`src/rtl/adc_pkg.sv`:
```
// Shared types and helpers for the ADC oversampling averager.
// Latency: n/a (package only).
// Backpressure: n/a (package only).
package adc_pkg;

  localparam int DEF_DATA_W = 12;
  localparam int DEF_ADDR_W = 6;

  typedef enum logic [1:0] {
    IDLE,
    SETTLE,
    ACCUM
  } state_t;

  // Round-half-up divide by 2^sh, clamped to the largest dw-bit value.
  function automatic logic [31:0] round_sat(input logic [31:0] sum,
                                            input int unsigned sh,
                                            input int unsigned dw);
    logic [31:0] r;
    logic [31:0] lim;
    r   = (sum + (32'd1 << (sh - 1))) >> sh;
    lim = (32'd1 << dw) - 32'd1;
    return (r > lim) ? lim : r;
  endfunction

endpackage

```
`src/rtl/adc_avg_accum.sv`:
```
// Sample accumulator: running sum, sample count and (ADC_TRIM_MINMAX_EN) min/max trim.
// Latency: result is combinational on the final add strobe; state clears on that same edge.
// Backpressure: none; the FSM decides whether a finished result is kept or dropped.
module adc_avg_accum
  import adc_pkg::*;
#(
  parameter int DATA_W   = DEF_DATA_W,
  parameter int LOG2_AVG = 3
) (
  input  logic              clk,
  input  logic              reset_n,
  input  logic              clr,
  input  logic              add,
  input  logic [DATA_W-1:0] data,
  output logic              last,
  output logic [DATA_W-1:0] result
);

  localparam int ACC_W = DATA_W + LOG2_AVG + 1;
`ifdef ADC_TRIM_MINMAX_EN
  // Two extra samples so the min and max can be thrown away.
  localparam int N_TOT = (1 << LOG2_AVG) + 2;
`else
  localparam int N_TOT = (1 << LOG2_AVG);
`endif
  localparam int CNT_W = $clog2(N_TOT + 1);

  logic [ACC_W-1:0] acc;
  logic [ACC_W-1:0] acc_nxt;
  logic [ACC_W-1:0] sum_fin;
  logic [CNT_W-1:0] n;

  assign acc_nxt = acc + ACC_W'(data);
  assign last    = (n == CNT_W'(N_TOT - 1));

`ifdef ADC_TRIM_MINMAX_EN
  logic [DATA_W-1:0] mn;
  logic [DATA_W-1:0] mx;
  logic [DATA_W-1:0] mn_nxt;
  logic [DATA_W-1:0] mx_nxt;

  // First sample of a block seeds both extremes, so no reset value leaks in.
  assign mn_nxt  = ((n == '0) || (data < mn)) ? data : mn;
  assign mx_nxt  = ((n == '0) || (data > mx)) ? data : mx;
  assign sum_fin = acc_nxt - ACC_W'(mn_nxt) - ACC_W'(mx_nxt);

  // Track running extremes; cleared at every result boundary or abort.
  always_ff @(posedge clk or negedge reset_n) begin
    if (!reset_n) begin
      mn <= '0;
      mx <= '0;
    end else if (clr || (add && last)) begin
      mn <= '0;
      mx <= '0;
    end else if (add) begin
      mn <= mn_nxt;
      mx <= mx_nxt;
    end
  end
`else
  assign sum_fin = acc_nxt;
`endif

  assign result = DATA_W'(round_sat(32'(sum_fin), LOG2_AVG, DATA_W));

  // Sum and count samples; the final sample of a block restarts from zero.
  always_ff @(posedge clk or negedge reset_n) begin
    if (!reset_n) begin
      acc <= '0;
      n   <= '0;
    end else if (clr || (add && last)) begin
      acc <= '0;
      n   <= '0;
    end else if (add) begin
      acc <= acc_nxt;
      n   <= n + 1'b1;
    end
  end

endmodule

```
`src/rtl/adc_oversample_avg.sv`:
```
// Qualifies ADC samples per mux address, drops settling samples, emits rounded averages (ADC_TRIM_MINMAX_EN: min/max trimmed).
// Latency: avg_vld rises one cycle after the strobe of the last sample in a block.
// Backpressure: avg_vld/avg_data held until avg_rdy; results finishing while blocked are dropped and counted.
module adc_oversample_avg
  import adc_pkg::*;
#(
  parameter int DATA_W   = DEF_DATA_W,
  parameter int ADDR_W   = DEF_ADDR_W,
  parameter int SETTLE_N = 4,
  parameter int LOG2_AVG = 3
) (
  input  logic              clk,
  input  logic              reset_n,
  input  logic [DATA_W-1:0] smp_data,
  input  logic              smp_vld,
  input  logic [ADDR_W-1:0] addr,
  output logic [DATA_W-1:0] avg_data,
  output logic [ADDR_W-1:0] avg_addr,
  output logic              avg_vld,
  input  logic              avg_rdy,
  output logic              busy,
  output logic [7:0]        drop_cnt
);

  localparam int SCNT_W = (SETTLE_N < 2) ? 1 : $clog2(SETTLE_N + 1);

  state_t            state;
  logic [ADDR_W-1:0] addr_q;
  logic [ADDR_W-1:0] tag;
  logic              first_q;
  logic [SCNT_W-1:0] settle_cnt;
  logic              addr_chg;
  logic              settle_done;
  logic              acc_clr;
  logic              acc_add;
  logic              acc_last;
  logic              done;
  logic [DATA_W-1:0] acc_result;

  // The first cycle out of reset counts as a channel change so the current
  // address is always settled before any sample is trusted.
  assign addr_chg    = first_q || (addr != addr_q);
  assign settle_done = (state == SETTLE) && smp_vld && (settle_cnt == SCNT_W'(1));
  // Any address change aborts a partial block, including a sample arriving with it.
  assign acc_clr     = addr_chg || settle_done;
  assign acc_add     = (state == ACCUM) && smp_vld && !addr_chg;
  assign done        = acc_add && acc_last;
  assign busy        = (state != IDLE);

  adc_avg_accum #(
    .DATA_W  (DATA_W),
    .LOG2_AVG(LOG2_AVG)
  ) u_accum (
    .clk    (clk),
    .reset_n(reset_n),
    .clr    (acc_clr),
    .add    (acc_add),
    .data   (smp_data),
    .last   (acc_last),
    .result (acc_result)
  );

  // Register the mux address every cycle to detect channel changes.
  always_ff @(posedge clk or negedge reset_n) begin
    if (!reset_n) begin
      addr_q  <= '0;
      first_q <= 1'b1;
    end else begin
      addr_q  <= addr;
      first_q <= 1'b0;
    end
  end

  // Channel state machine: settle after each address change, then accumulate indefinitely.
  always_ff @(posedge clk or negedge reset_n) begin
    if (!reset_n) begin
      state      <= IDLE;
      tag        <= '0;
      settle_cnt <= '0;
    end else if (addr_chg) begin
      tag        <= addr;
      settle_cnt <= SCNT_W'(SETTLE_N);
      state      <= (SETTLE_N == 0) ? ACCUM : SETTLE;
    end else begin
      unique case (state)
        SETTLE: begin
          if (smp_vld) begin
            settle_cnt <= settle_cnt - 1'b1;
            if (settle_done) state <= ACCUM;
          end
        end
        default: state <= state;
      endcase
    end
  end

  // Output holding register; a pending result is never overwritten unless it is being taken.
  always_ff @(posedge clk or negedge reset_n) begin
    if (!reset_n) begin
      avg_data <= '0;
      avg_addr <= '0;
      avg_vld  <= 1'b0;
      drop_cnt <= '0;
    end else if (done) begin
      if (!avg_vld || avg_rdy) begin
        avg_data <= acc_result;
        avg_addr <= tag;
        avg_vld  <= 1'b1;
      end else if (drop_cnt != 8'hFF) begin
        drop_cnt <= drop_cnt + 8'd1;
      end
    end else if (avg_vld && avg_rdy) begin
      avg_vld <= 1'b0;
    end
  end

endmodule

```
`config.mk`:
```
export PLATFORM = asap7
export DESIGN_NAME = adc_oversample_avg
export DESIGN_NICKNAME = d
export VERILOG_FILES = /design/src/rtl/adc_pkg.sv /design/src/rtl/adc_avg_accum.sv /design/src/rtl/adc_oversample_avg.sv
export SDC_FILE = /design/constraint.sdc
export NUM_CORES = 1
export LEC_CHECK = 0
export ABC_AREA = 1
export BUFFER_PORTS_ARGS = -buffer_cell BUFx4_ASAP7_75t_R
export CAP_MARGIN = 25
export CORE_MARGIN = 1
export CORE_UTILIZATION = 35
export CORNER = TC
export CTS_CLUSTER_DIAMETER = 30
export DETAILED_ROUTE_END_ITERATION = 12
export GPL_ROUTABILITY_DRIVEN = 0
export MAX_ROUTING_LAYER = M5
export PLACE_DENSITY = 0.54
export SLEW_MARGIN = 20
export SYNTH_ARGS = -nofsm -noshare
export SYNTH_HDL_FRONTEND = slang
export SYNTH_HIERARCHICAL = 1
export SYNTH_MINIMUM_KEEP_SIZE = 0
export SYNTH_SLANG_ARGS = --single-unit
```
`constraint.sdc`:
```
# times in ps, capacitances in fF
create_clock -name clk -period 940 [get_ports clk]
set_clock_uncertainty 15 [all_clocks]
set_input_delay 47 -clock clk [delete_from_list [all_inputs] [get_ports clk]]
set_output_delay 47 -clock clk [all_outputs]
set_load 5 [all_outputs]
```
==> summary.md, run 1 <==
| Metric | Value |
|---|---|
| Vias per cell | 6.141 |
| ANT cells | 0 |
| Top cells by area in the synthesized netlist | DFFASRHQNx1 33%, NAND3x2 7.8%, OAI21x1 7.8% |
| Syn avg cell area | approximately 0.14 sq um |
| Synth top area share | 0.3306 |
| Ports | 50 |
| Post-synthesis register bit count | 65 |
| Leakage | approximately 66 nW |
| Final hold vios | 0 |
| Fin nets | roughly 670 |
| Fillcell total | 1070 |
| Largest family of logic cells by synthesized area | simple AND/OR/NAND/NOR gates |
| Site Rows | between 50 and 60 |
| Measured slew at the worst slew-check pin | around 220 ps |
| Drt wl/cell | around 1.8 um |
| CTS tree | built |
| Commonest non-fill, non-tap cell in the layout | INVx1 |
| Multi-input logic area | 43.46 sq um |
| RSZ-0062 raised after global routing | false |
| Seq/Total Area, Yosys | 0.3306 |
| Max_slew headroom | 0.2982 |
| Setup TNS | 0 ps |
| Initial DRC count | 39 |
| Register area | approximately 25 sq um |
| Initial Utilization | 0.3586 |
| Hold Crit Class | input pin to asynchronous set/reset pin |
| R2R setup slack | roughly 460 ps |
| Number of gates resized after cts | 0 |
| Synth Cell Area | approximately 75 sq um |
| Layout cell share with drive strength beyond 1 | 0.3230 |
| WP data required | 982 ps |
| Max frequency | roughly 2100 MHz |
| DIE HEIGHT | approximately 17 um |
| Cell Pwr Density | approximately 1600 nW/um^2 |
| Worst EP arrival | around 530 ps |
| Fin cells | 753 |
| Netlist cell types | 36 |
| CP Capture Type | flip-flop |
| Post-synthesis adder-cell area fraction | 0.002739 |
| Reg2reg end | avg_data[8] |
| FF-to-FF path depth | 17 |
| Final period util | 0.5158 |
| H-tree levels | 3 |
| Xor-xnor portion of the synthesized cell area | 0.09898 |
| Clock-pin slew of the registers on the worst-case setup and hold paths | 22 ps |
| Vias in the first global route | around 4.5k |
| Port buffer count | 49 |
| MaxCap Viol Count | 0 |
| Number of remaining DRC errors | 0 |
| Core Region | 207.9 sq um |
| Root Driver | BUFx4 |
| # clock sinks | 65 |
| R2r startpoint | u_accum/acc[0] |
| Max-slew violation count | 0 |
| Cells after Synth | ~520 |
| Gr usage total | 0.07959 |
| Setup Crit Path Kind | flip-flop to flip-flop |
| Drt first pass iters | 4 |
| Largest net degree at the start of global routing | 66 |
| Die area | 275.3 sq um |
| Most frequent cells in the layout | 89 x INVx1, 65 x DFFASRHQNx1, 65 x TIEHIx1 |
| YS warnings | 33 |
| Routed WL | around 1300 um |
| Type of origin of the critical path | flip-flop |
| Peak VDD IR | approximately 0.64 mV |
| Via count | between 4k and 5k |
| Final ANT Viol Nets | 0 |
| Status | completed |
| Simple-Gate Fraction of Synth Area | 0.3173 |
| DP Wirelength | 1001 um |
| Area delta synth->final | 16.16% |
| Synth area leader | DFFASRHQNx1 |
| Cells after DPL | between 700 and 800 |
| Global-route wire length before repair | 2197 um |
| CTS Buf Count | 9 |
| Crit-path max FO | 7 |
| Final setup fails | 0 |
| Compound-cell area share of the yosys netlist | 0.1641 |
| Overall power | 0.0001364 W |
| Clk buf depth | 2 |
| Crit path time final | between 400 and 500 ps |
| Global route overflow | 0 |
| Die width | about 17 um |
| Clk Latency, worst-skew pair | between 60 and 70 ps |
[final cells by class]
cell class / instances / area share
timing repair buffer: 66 / 0.07343
sequential: 65 / 0.2846
clock inverter: 1 / 0.001010
clock buffer: 14 / 0.01903
tap: 106 / 0.03570
tie: 66 / 0.03334
inverter: 97 / 0.05086
multi-input combinational: 338 / 0.5020
[stage by stage]
stage / setup slack [ps] / instance area [sq um] / utilization / hold WS [ps]
6_report: 455.1 / 86.58 / 0.4165 / 9.156
5_1_grt: 428.0 / 86.58 / 0.4165 / 7.836
4_1_cts: 452.1 / 86.58 / 0.4165 / 10.18
3_5_place_dp: 455.6 / 83.89 / 0.4036 / 43.35
3_3_place_gp: 432.6 / 83.75 / 0.4029 / 42.74
2_1_floorplan: 503.7 / 77.29 / - / 5.332
[critical path, stage by stage, from the launching register on]
cell	delay, ps
DFFASRHQNx1	62
INVx2	18
NAND2x2	13
INVx1	14
FAx1	18
INVx1	21
OAI21x1	19
OAI21x1	18
XOR2x2	33
NAND2x1	31
NOR3x2	32
NAND3x2	27
NOR2x2	19
AOI21x1	44
BUFx6f	37
OAI21x1	19
NAND3x2	21
NAND2x2	11
[routing by layer]
metal  GRT usage  up-vias  wire length [um]
M7             -        -                 0
M6             -        0                 0
M5       0.01835        0                31
M4       0.01365       44                64
M3        0.1265      146               690
M2        0.1388     2649               536
M1             -     1785                 -
[cells by family after synthesis]
kind of cell	Yosys count
XOR/XNOR	46
AO/OA/AOI/OAI	107
adder cells (fa/ha/maj)	1
flip-flops	65
other	3
AND/OR/NAND/NOR	184
buffers and inverters	111
[how the worst max path moves through the flow]
| stage | startpoint | endpoint | slack [ps] | cells past startpoint |
|---|---|---|---|---|
| 2_1_floorplan | u_accum/acc[0] | avg_data[10] | 504 | 17 |
| 3_3_place_gp | smp_data[0] | avg_data[6] | 433 | 16 |
| 3_5_place_dp | u_accum/acc[0] | avg_data[9] | 456 | 17 |
| 4_1_cts | u_accum/acc[0] | avg_data[9] | 452 | 17 |
| 5_1_grt | u_accum/acc[0] | avg_data[8] | 428 | 17 |
| 6_report | u_accum/acc[0] | avg_data[8] | 455 | 17 |
[cell usage after synthesis]
master	n
AO21x1	10
AOI21x1	24
OA211x2	1
BUFx12f	3
NAND2x2	31
OAI21x1	50
TIEHIx1	2
INVx2	5
NAND2x1	46
OA21x2	4
INVx3	1
XNOR2x2	13
NOR3x1	2
NAND3x2	20
NOR2x2	4
INVx4	1
DFFASRHQNx1	65
BUFx2	5
INVx1	90
NOR3x2	3
BUFx3	2
AO22x1	1
AND3x1	3
NOR2x1	51
AND4x1	2
OAI22x1	1
NAND3x1	8
TIELOx1	1
AND2x2	10
OR3x1	3
XOR2x2	33
AOI22x1	2
AND2x4	1
FAx1	1
AO32x1	14
BUFx6f	4
[registers in the layout, indices dropped and copies added (netlist names)]
signal	flops
u_accum/n	4
u_accum/acc	16
tag	6
avg_addr	6
addr_q	6
drop_cnt	8
avg_vld	1
state	2
first_q	1
avg_data	12
settle_cnt	3
[power by group]
part | total [W] | switching, W | internal [W] | leakage (nW)
clock | 0.0000619 | 0.0000298 | 0.0000321 | 2.17
combinational | 0.0000235 | 0.0000139 | 0.00000951 | 54.3
sequential | 0.0000510 | 0.000000746 | 0.0000503 | 9.89
total | 0.000136 | 0.0000444 | 0.0000919 | 66.4
[timing repair]
| item | CTS | global route |
|---|---|---|
| setup buffers | 0 | 0 |
| hold endpoints to repair | 19 | 0 |
| hold buffers | 13 | 0 |
| endpoints found under the setup margin | 0 | 0 |
No activity file was read; power rests on OpenSTA's default activity.
==> inputs of run 2 (changes only) <==
- ABC_AREA: 1 -> 0
- clock period: 940 -> 500 ps (I/O delays scaled with it)
==> run 2 against run 1 <==
Register-to-register slack got worse by 450 ps. Wire length decreased by 17%. Largest power group unchanged. Area after synthesis decreased by 21%. Flip-flop and latch count unchanged. Critical path type unchanged. Final area decreased by 14%. Global-route usage increased by 0.21 points. Sequential share of layout area increased by 4.8 points.
==> summary.md, run 2 <==
| Metric | Value |
|---|---|
| Clk Latency, worst-skew pair | 63 ps (about the same) |
| Final Util | 0.4522 (+0.03565) |
| Final ANT Viol Nets | 0 (unchanged) |
| Measured slew at the worst slew-check pin | 104.6 ps (-120.0 ps) |
| Cell Pwr Density | 3460 nW/um^2 (+120%) |
| Die area | 223.3 sq um (-19%) |
| Largest net degree at the start of global routing | 65 (-1.5%) |
| Syn avg cell area | 0.1488 sq um (+3.2%) |
| Area delta synth->final | 26.31% |
| Global-route wire length before repair | 1841 um (-16%) |
| Setup Crit Path Kind | flip-flop to flip-flop |
| Commonest cells post-synth | 65 x DFFASRHQNx1, 53 x INVx1, 30 x AND2x2 |
| Vias in the first global route | 3881 (-14%) |
| Crit-path max FO | 8 (+1) |
| Top FF cell, synth | DFFASRHQNx1 |
| Final Worst Setup Slack | 6.579 ps (-448.5 ps) |
| WL M2 | 448 um (-16%) |
| Layout cell share with drive strength beyond 1 | 0.4275 (+0.1045) |
| MaxCap Viol Count | 0 (unchanged) |
| Port buffer count | 49 (unchanged) |
| DP Wirelength | 823.2 um (-18%) |
| Fillcell total | 855 (-20%) |
| ANT cells | 0 (unchanged) |
| Ys async rst share | 1.000 (unchanged) |
| CTS Buf Count | 9 (unchanged) |
| DIE HEIGHT | 14.94 um (-9.9%) |
| WP data required | 531 ps (-451 ps) |
| Crit path time final | 493.4 ps (+8.544 ps) |
| Final hold vios | 0 (unchanged) |
| Clk buf depth | 2 (unchanged) |
| Final instance area | 74.05 sq um (-14%) |
| Post-synthesis register bit count | 65 (unchanged) |
| Vias per cell | 6.126 (-0.25%) |
| Leakage | 61.97 nW (-6.6%) |
| Die width | 14.94 um (-9.9%) |
| Pre-CTS setup slack | 4.678 ps (-451.0 ps) |
| WL M4 | 47 um (-27%) |
| # clock sinks | 65 (unchanged) |
| DP Area | 69.79 sq um (-17%) |
| Status | completed |
| Routed WL | 1098 um (-17%) |
| Via count | 4000 (-13%) |
| Core Region | 163.8 sq um (-21%) |
| Initial DRC count | 125 (+220%) |
| Synth Cell Area | 58.63 sq um (-21%) |
| CP Capture Type | flip-flop |
| M3 WL post-DR | 551 um (-20%) |
| CTS tree | built |
| Most flops, register | u_accum/acc |
| Number of remaining DRC errors | 0 (unchanged) |
| Biggest regs | u_accum/acc x16, avg_data x12, drop_cnt x8 |
| Type of origin of the critical path | flip-flop |
| Top cells by area in the synthesized netlist | DFFASRHQNx1 42%, XNOR2x2 7.7%, AND2x2 4.5% |
| Synth top area share | 0.4203 (+0.08970) |
| Initial Utilization | 0.3580 (-0.0005987) |
| Clock-pin slew of the registers on the worst-case setup and hold paths | 22 ps (about the same) |
| Final period util | 0.9868 (+0.4710) |
| YS warnings | 33 (unchanged) |
| Synth area leader | DFFASRHQNx1 |
| Worst EP arrival | 524 ps (-2 ps) |
| Drt first pass iters | 3 (-1) |
| Most numerous cell in the Yosys netlist | DFFASRHQNx1 |
| Final setup fails | 0 (unchanged) |
| Root Driver | BUFx4 |
| Seq/Total Area, Yosys | 0.4203 (+0.08970) |
| Max_slew headroom | 0.6733 (+0.3750) |
| Peak VDD IR | 1.483 mV (+130%) |
| Fin nets | 577 (-13%) |
| Hold Crit Class | input pin to flip-flop |
| Global route overflow | 0 (unchanged) |
| Max-slew violation count | 0 (unchanged) |
| Most frequent cells in the layout | 65 x DFFASRHQNx1, 65 x TIEHIx1, 58 x BUFx4 |
| Netlist cell types | 40 (+11%) |
| Gr usage total | 0.08165 (+0.002062) |
| Hold_ws | 6.599 ps (-2.557 ps) |
| Drt wl/cell | 1.681 um (-4.4%) |
| RSZ-0062 raised after global routing | true |
| H-tree levels | 3 (unchanged) |
| Largest register FFs | 16 (unchanged) |
| Max frequency | 2027 MHz (-1.7%) |
| Site Rows | 47 (-11%) |
| Ports | 50 (unchanged) |
| Cells after Synth | 394 (-24%) |
-- run 2: routing by layer --
layer	vias to the layer above	global-route usage	share of wire
M4	46	0.01667	0.043
M3	128	0.1243	0.50
M5	0	0.02648	0.046
M6	0	-	0
M1	1573	-	-
M2	2253	0.1397	0.41
M7	-	-	0
-- run 2: final timing paths --
check                               start         endpoint  slack (ps)  cells past startpoint
max reg2reg                u_accum/acc[0]      avg_data[9]           7                     14
min in group asynchronous         reset_n          first_q          18                      6
min reg2reg                        tag[1]      avg_addr[1]          41                      1
min                           smp_data[0]   u_accum/acc[1]           7                      4
max                        u_accum/acc[0]      avg_data[9]           7                     14
max in group asynchronous         reset_n  u_accum/acc[11]         392                      6
-- run 2: final cells by class --
class                   instances  area [sq um]  area share
clock inverters                 3        0.4811    0.006497
flip-flops and latches         65         24.64      0.3327
clock buffers                  13         1.414     0.01910
inverters                      55         2.479     0.03347
well taps                      94         2.741     0.03702
multi-input cells             263         30.66      0.4141
tie cells                      66         2.887     0.03898
repair buffers                 94         8.748      0.1181
-- run 2: power breakdown --
group          switching, W  internal (W)  leakage, nW
clock             0.0000576     0.0000526         2.01
combinational     0.0000196     0.0000182         49.0
sequential       0.00000153      0.000107         11.0
-- run 2: cells by family after synthesis --
group,Yosys count,share of synthesized area
simple gates,124,0.2027
compound gates,91,0.1865
flops,65,0.4203
buf+inv,63,0.05645
xor+xnor,43,0.1194
fa+ha+maj,5,0.01243
other cells,3,0.002238
-- run 2: critical path, stage by stage (launching register included) --
cell	delay, ps
DFFASRHQNx1	64
INVx2	14
AND2x4	21
FAx1	25
INVx1	17
MAJx2	34
OA211x2	36
OA211x2	34
OA21x2	26
OR4x2	41
OR5x1	47
AO221x2	39
BUFx6f	28
NAND2x2	12
OA21x2	21
-- run 2: metrics by stage --
stage	setup TNS (ps)	cells	total power, W
after floorplan	-27.01	457	0.0001326
after global placement	0	608	0.0001449
after detailed placement	0	608	0.0001450
after CTS	0	653	0.0002580
after global routing	-126.1	653	0.0002664
final	0	653	0.0002562
-- run 2: repair_timing --
item,in CTS,in global routing
hold endpoints to repair,79,0
setup buffers,1,0
setup endpoints to repair,1,11
pin swaps,8,11
hold buffers,28,0
==> inputs of run 3 (changes only) <==
- SETUP_SLACK_MARGIN: unset -> 15.0
==> run 3 against run 2 <==
Register-to-register slack hardly changed. Critical path depth is the same. Total power is essentially flat. First-iteration DRC count rose by 0.80%. Combinational power about the same. Final area is 0.16% lower. Worst hold slack gained 0.60 ps. Flip-flop and latch count did not move. Die area unchanged. Utilization shrank 0.071 points.
==> summary.md, run 3 (synthesis results as in run 2) <==
| Metric | Value |
|---|---|
| Fin nets | 577 (unchanged) |
| Die area | 223.3 sq um (unchanged) |
| Via count | 4018 (+0.45%) |
| Site Rows | 47 (unchanged) |
| Cell Pwr Density | 3462 nW/um^2 (about the same) |
| Global route overflow | 0 (unchanged) |
| Final setup fails | 0 (unchanged) |
| Max frequency | 2031 MHz (+0.24%) |
| Critical path's top delay family | compound AO/OA/AOI/OAI gates |
| Most frequent cells in the layout | 65 x DFFASRHQNx1, 65 x TIEHIx1, 58 x BUFx4 |
| Clk buf depth | 2 (unchanged) |
| Number of remaining DRC errors | 0 (unchanged) |
| Layout cell share with drive strength beyond 1 | 0.4258 (-0.001789) |
| Setup Crit Path Kind | flip-flop to flip-flop |
| Drt wl/cell | 1.683 um (about the same) |
| RSZ-0062 raised after global routing | true |
| Largest register FFs | 16 (unchanged) |
| Vias per cell | 6.153 (+0.45%) |
| Measured slew at the worst slew-check pin | 104.7 ps (+0.1188 ps) |
| Peak VDD IR | 1.481 mV (-0.15%) |
| WP data required | 531 ps (about the same) |
| Hold Crit Class | input pin to flip-flop |
| Final period util | 0.9845 (-0.002336) |
| CP Capture Type | flip-flop |
| Gr usage total | 0.08169 (about the same) |
| ANT cells | 0 (unchanged) |
| CP max stage delay | 61 ps (-4 ps) |
| CTS tree | built |
| Type of origin of the critical path | flip-flop |
| Max-slew violation count | 0 (unchanged) |
| Final Util | 0.4514 (-0.0007120) |
| Leakage | 61.76 nW (-0.34%) |
| Global-route wire length before repair | 1842 um (about the same) |
| Root Driver | BUFx4 |
| WL M4 | 48 um (+2.1%) |
| Slowest-stage cell, CP | DFFASRHQNx1 |
| Initial DRC count | 126 (+0.80%) |
| Worst EP arrival | 523 ps (about the same) |
| Clock-pin slew of the registers on the worst-case setup and hold paths | 22 ps (about the same) |
| Fin cells | 653 (unchanged) |
| M3 WL post-DR | 553 um (+0.36%) |
| Overall power | 0.0002560 W (about the same) |
| Die width | 14.94 um (unchanged) |
| Vias in the first global route | 3880 (-0.026%) |
| Area delta synth->final | 26.11% |
| Biggest regs | u_accum/acc x16, avg_data x12, drop_cnt x8 |
| Largest net degree at the start of global routing | 65 (unchanged) |
| Buf/Inv on CP | 3 (unchanged) |
| Max_slew headroom | 0.6729 (about the same) |
| MaxCap Viol Count | 0 (unchanged) |
| Final ANT Viol Nets | 0 (unchanged) |
| Final hold vios | 0 (unchanged) |
| Drt first pass iters | 2 (-1) |
| Ports | 50 (unchanged) |
| CTS Buf Count | 9 (unchanged) |
| Routed WL | 1099 um (about the same) |
| Core Region | 163.8 sq um (unchanged) |
| WL M2 | 447 um (-0.22%) |
| Status | completed |
| DIE HEIGHT | 14.94 um (unchanged) |
| Crit path time final | 492.3 ps (-1.168 ps) |
| DP Wirelength | 823.2 um (unchanged) |
| Port buffer count | 49 (unchanged) |
| # clock sinks | 65 (unchanged) |
| Crit-path cells | INVx1, AND2x2, FAx1, INVx1, MAJx2, OA211x2, OA211x2, OA21x2, OR4x2, OR5x1, AO221x2, BUFx6f, NAND2x1, OA21x2 |
| Initial Utilization | 0.3580 (unchanged) |
| H-tree levels | 3 (unchanged) |
| Clk Latency, worst-skew pair | 63 ps (about the same) |
| Crit-path max FO | 8 (unchanged) |
| Most flops, register | u_accum/acc |
| Cells after DPL | 608 (unchanged) |
run 3: cell count changes in the layout (fill, tap and decap cells not counted):
cell	delta
AND2x2	+1
AND2x4	-1
NAND2x1	+1
NAND2x2	-1
run 3: path summary, 6_finish.rpt:
path,end,cells past startpoint,from,slack (ps)
setup / recovery,avg_data[1],14,u_accum/acc[0],8
hold / removal,u_accum/acc[4],4,smp_data[4],7
setup reg to reg,avg_data[1],14,u_accum/acc[0],8
hold reg to reg,avg_addr[1],1,tag[1],41
max in group asynchronous,u_accum/acc[11],6,reset_n,392
min in group asynchronous,first_q,6,reset_n,18
run 3: timing repair:
item	in CTS	in global routing
endpoints found under the hold margin	79	0
pin swaps	13	2
setup buffers	1	0
endpoints found under the setup margin	11	11
hold buffers	28	0
run 3: per-layer routing:
layer,track usage,vias to the layer above,part of all wire
M7,-,-,0
M6,-,0,0
M5,0.02648,0,0.045
M4,0.01667,46,0.044
M3,0.1243,126,0.50
M2,0.1398,2273,0.41
M1,-,1573,-
run 3: per-stage QoR:
step	hold slack [ps]	setup slack, ps	instance area, sq um	setup TNS (ps)
2_1_floorplan	-16.67	-3.339	61.38	-27.01
3_3_place_gp	25.48	6.376	69.79	0
3_5_place_dp	25.64	4.678	69.79	0
4_1_cts	4.034	2.671	73.94	0
5_1_grt	3.731	-11.77	73.94	-108.4
6_report	7.197	7.747	73.94	0
run 3: power breakdown:
group	switching, W	internal (W)	total [W]
sequential	0.00000153	0.000107	0.000108
clock	0.0000575	0.0000526	0.000110
combinational	0.0000195	0.0000181	0.0000377
total	0.0000786	0.000177	0.000256
run 3: final cells by class:
| class | instances | area [sq um] |
|---|---|---|
| clock buffer | 13 | 1.414 |
| clock inverter | 3 | 0.4811 |
| fill | 855 | 89.84 |
| inverter | 55 | 2.479 |
| multi-input combinational | 263 | 30.55 |
| sequential | 65 | 24.64 |
| tap | 94 | 2.741 |
| tie | 66 | 2.887 |
| timing repair buffer | 94 | 8.748 |
run 3: worst min-delay path, stage by stage:
cell	delay (ps)
BUFx4	22
XNOR2x2	24
OAI21x1	8
AO21x1	20
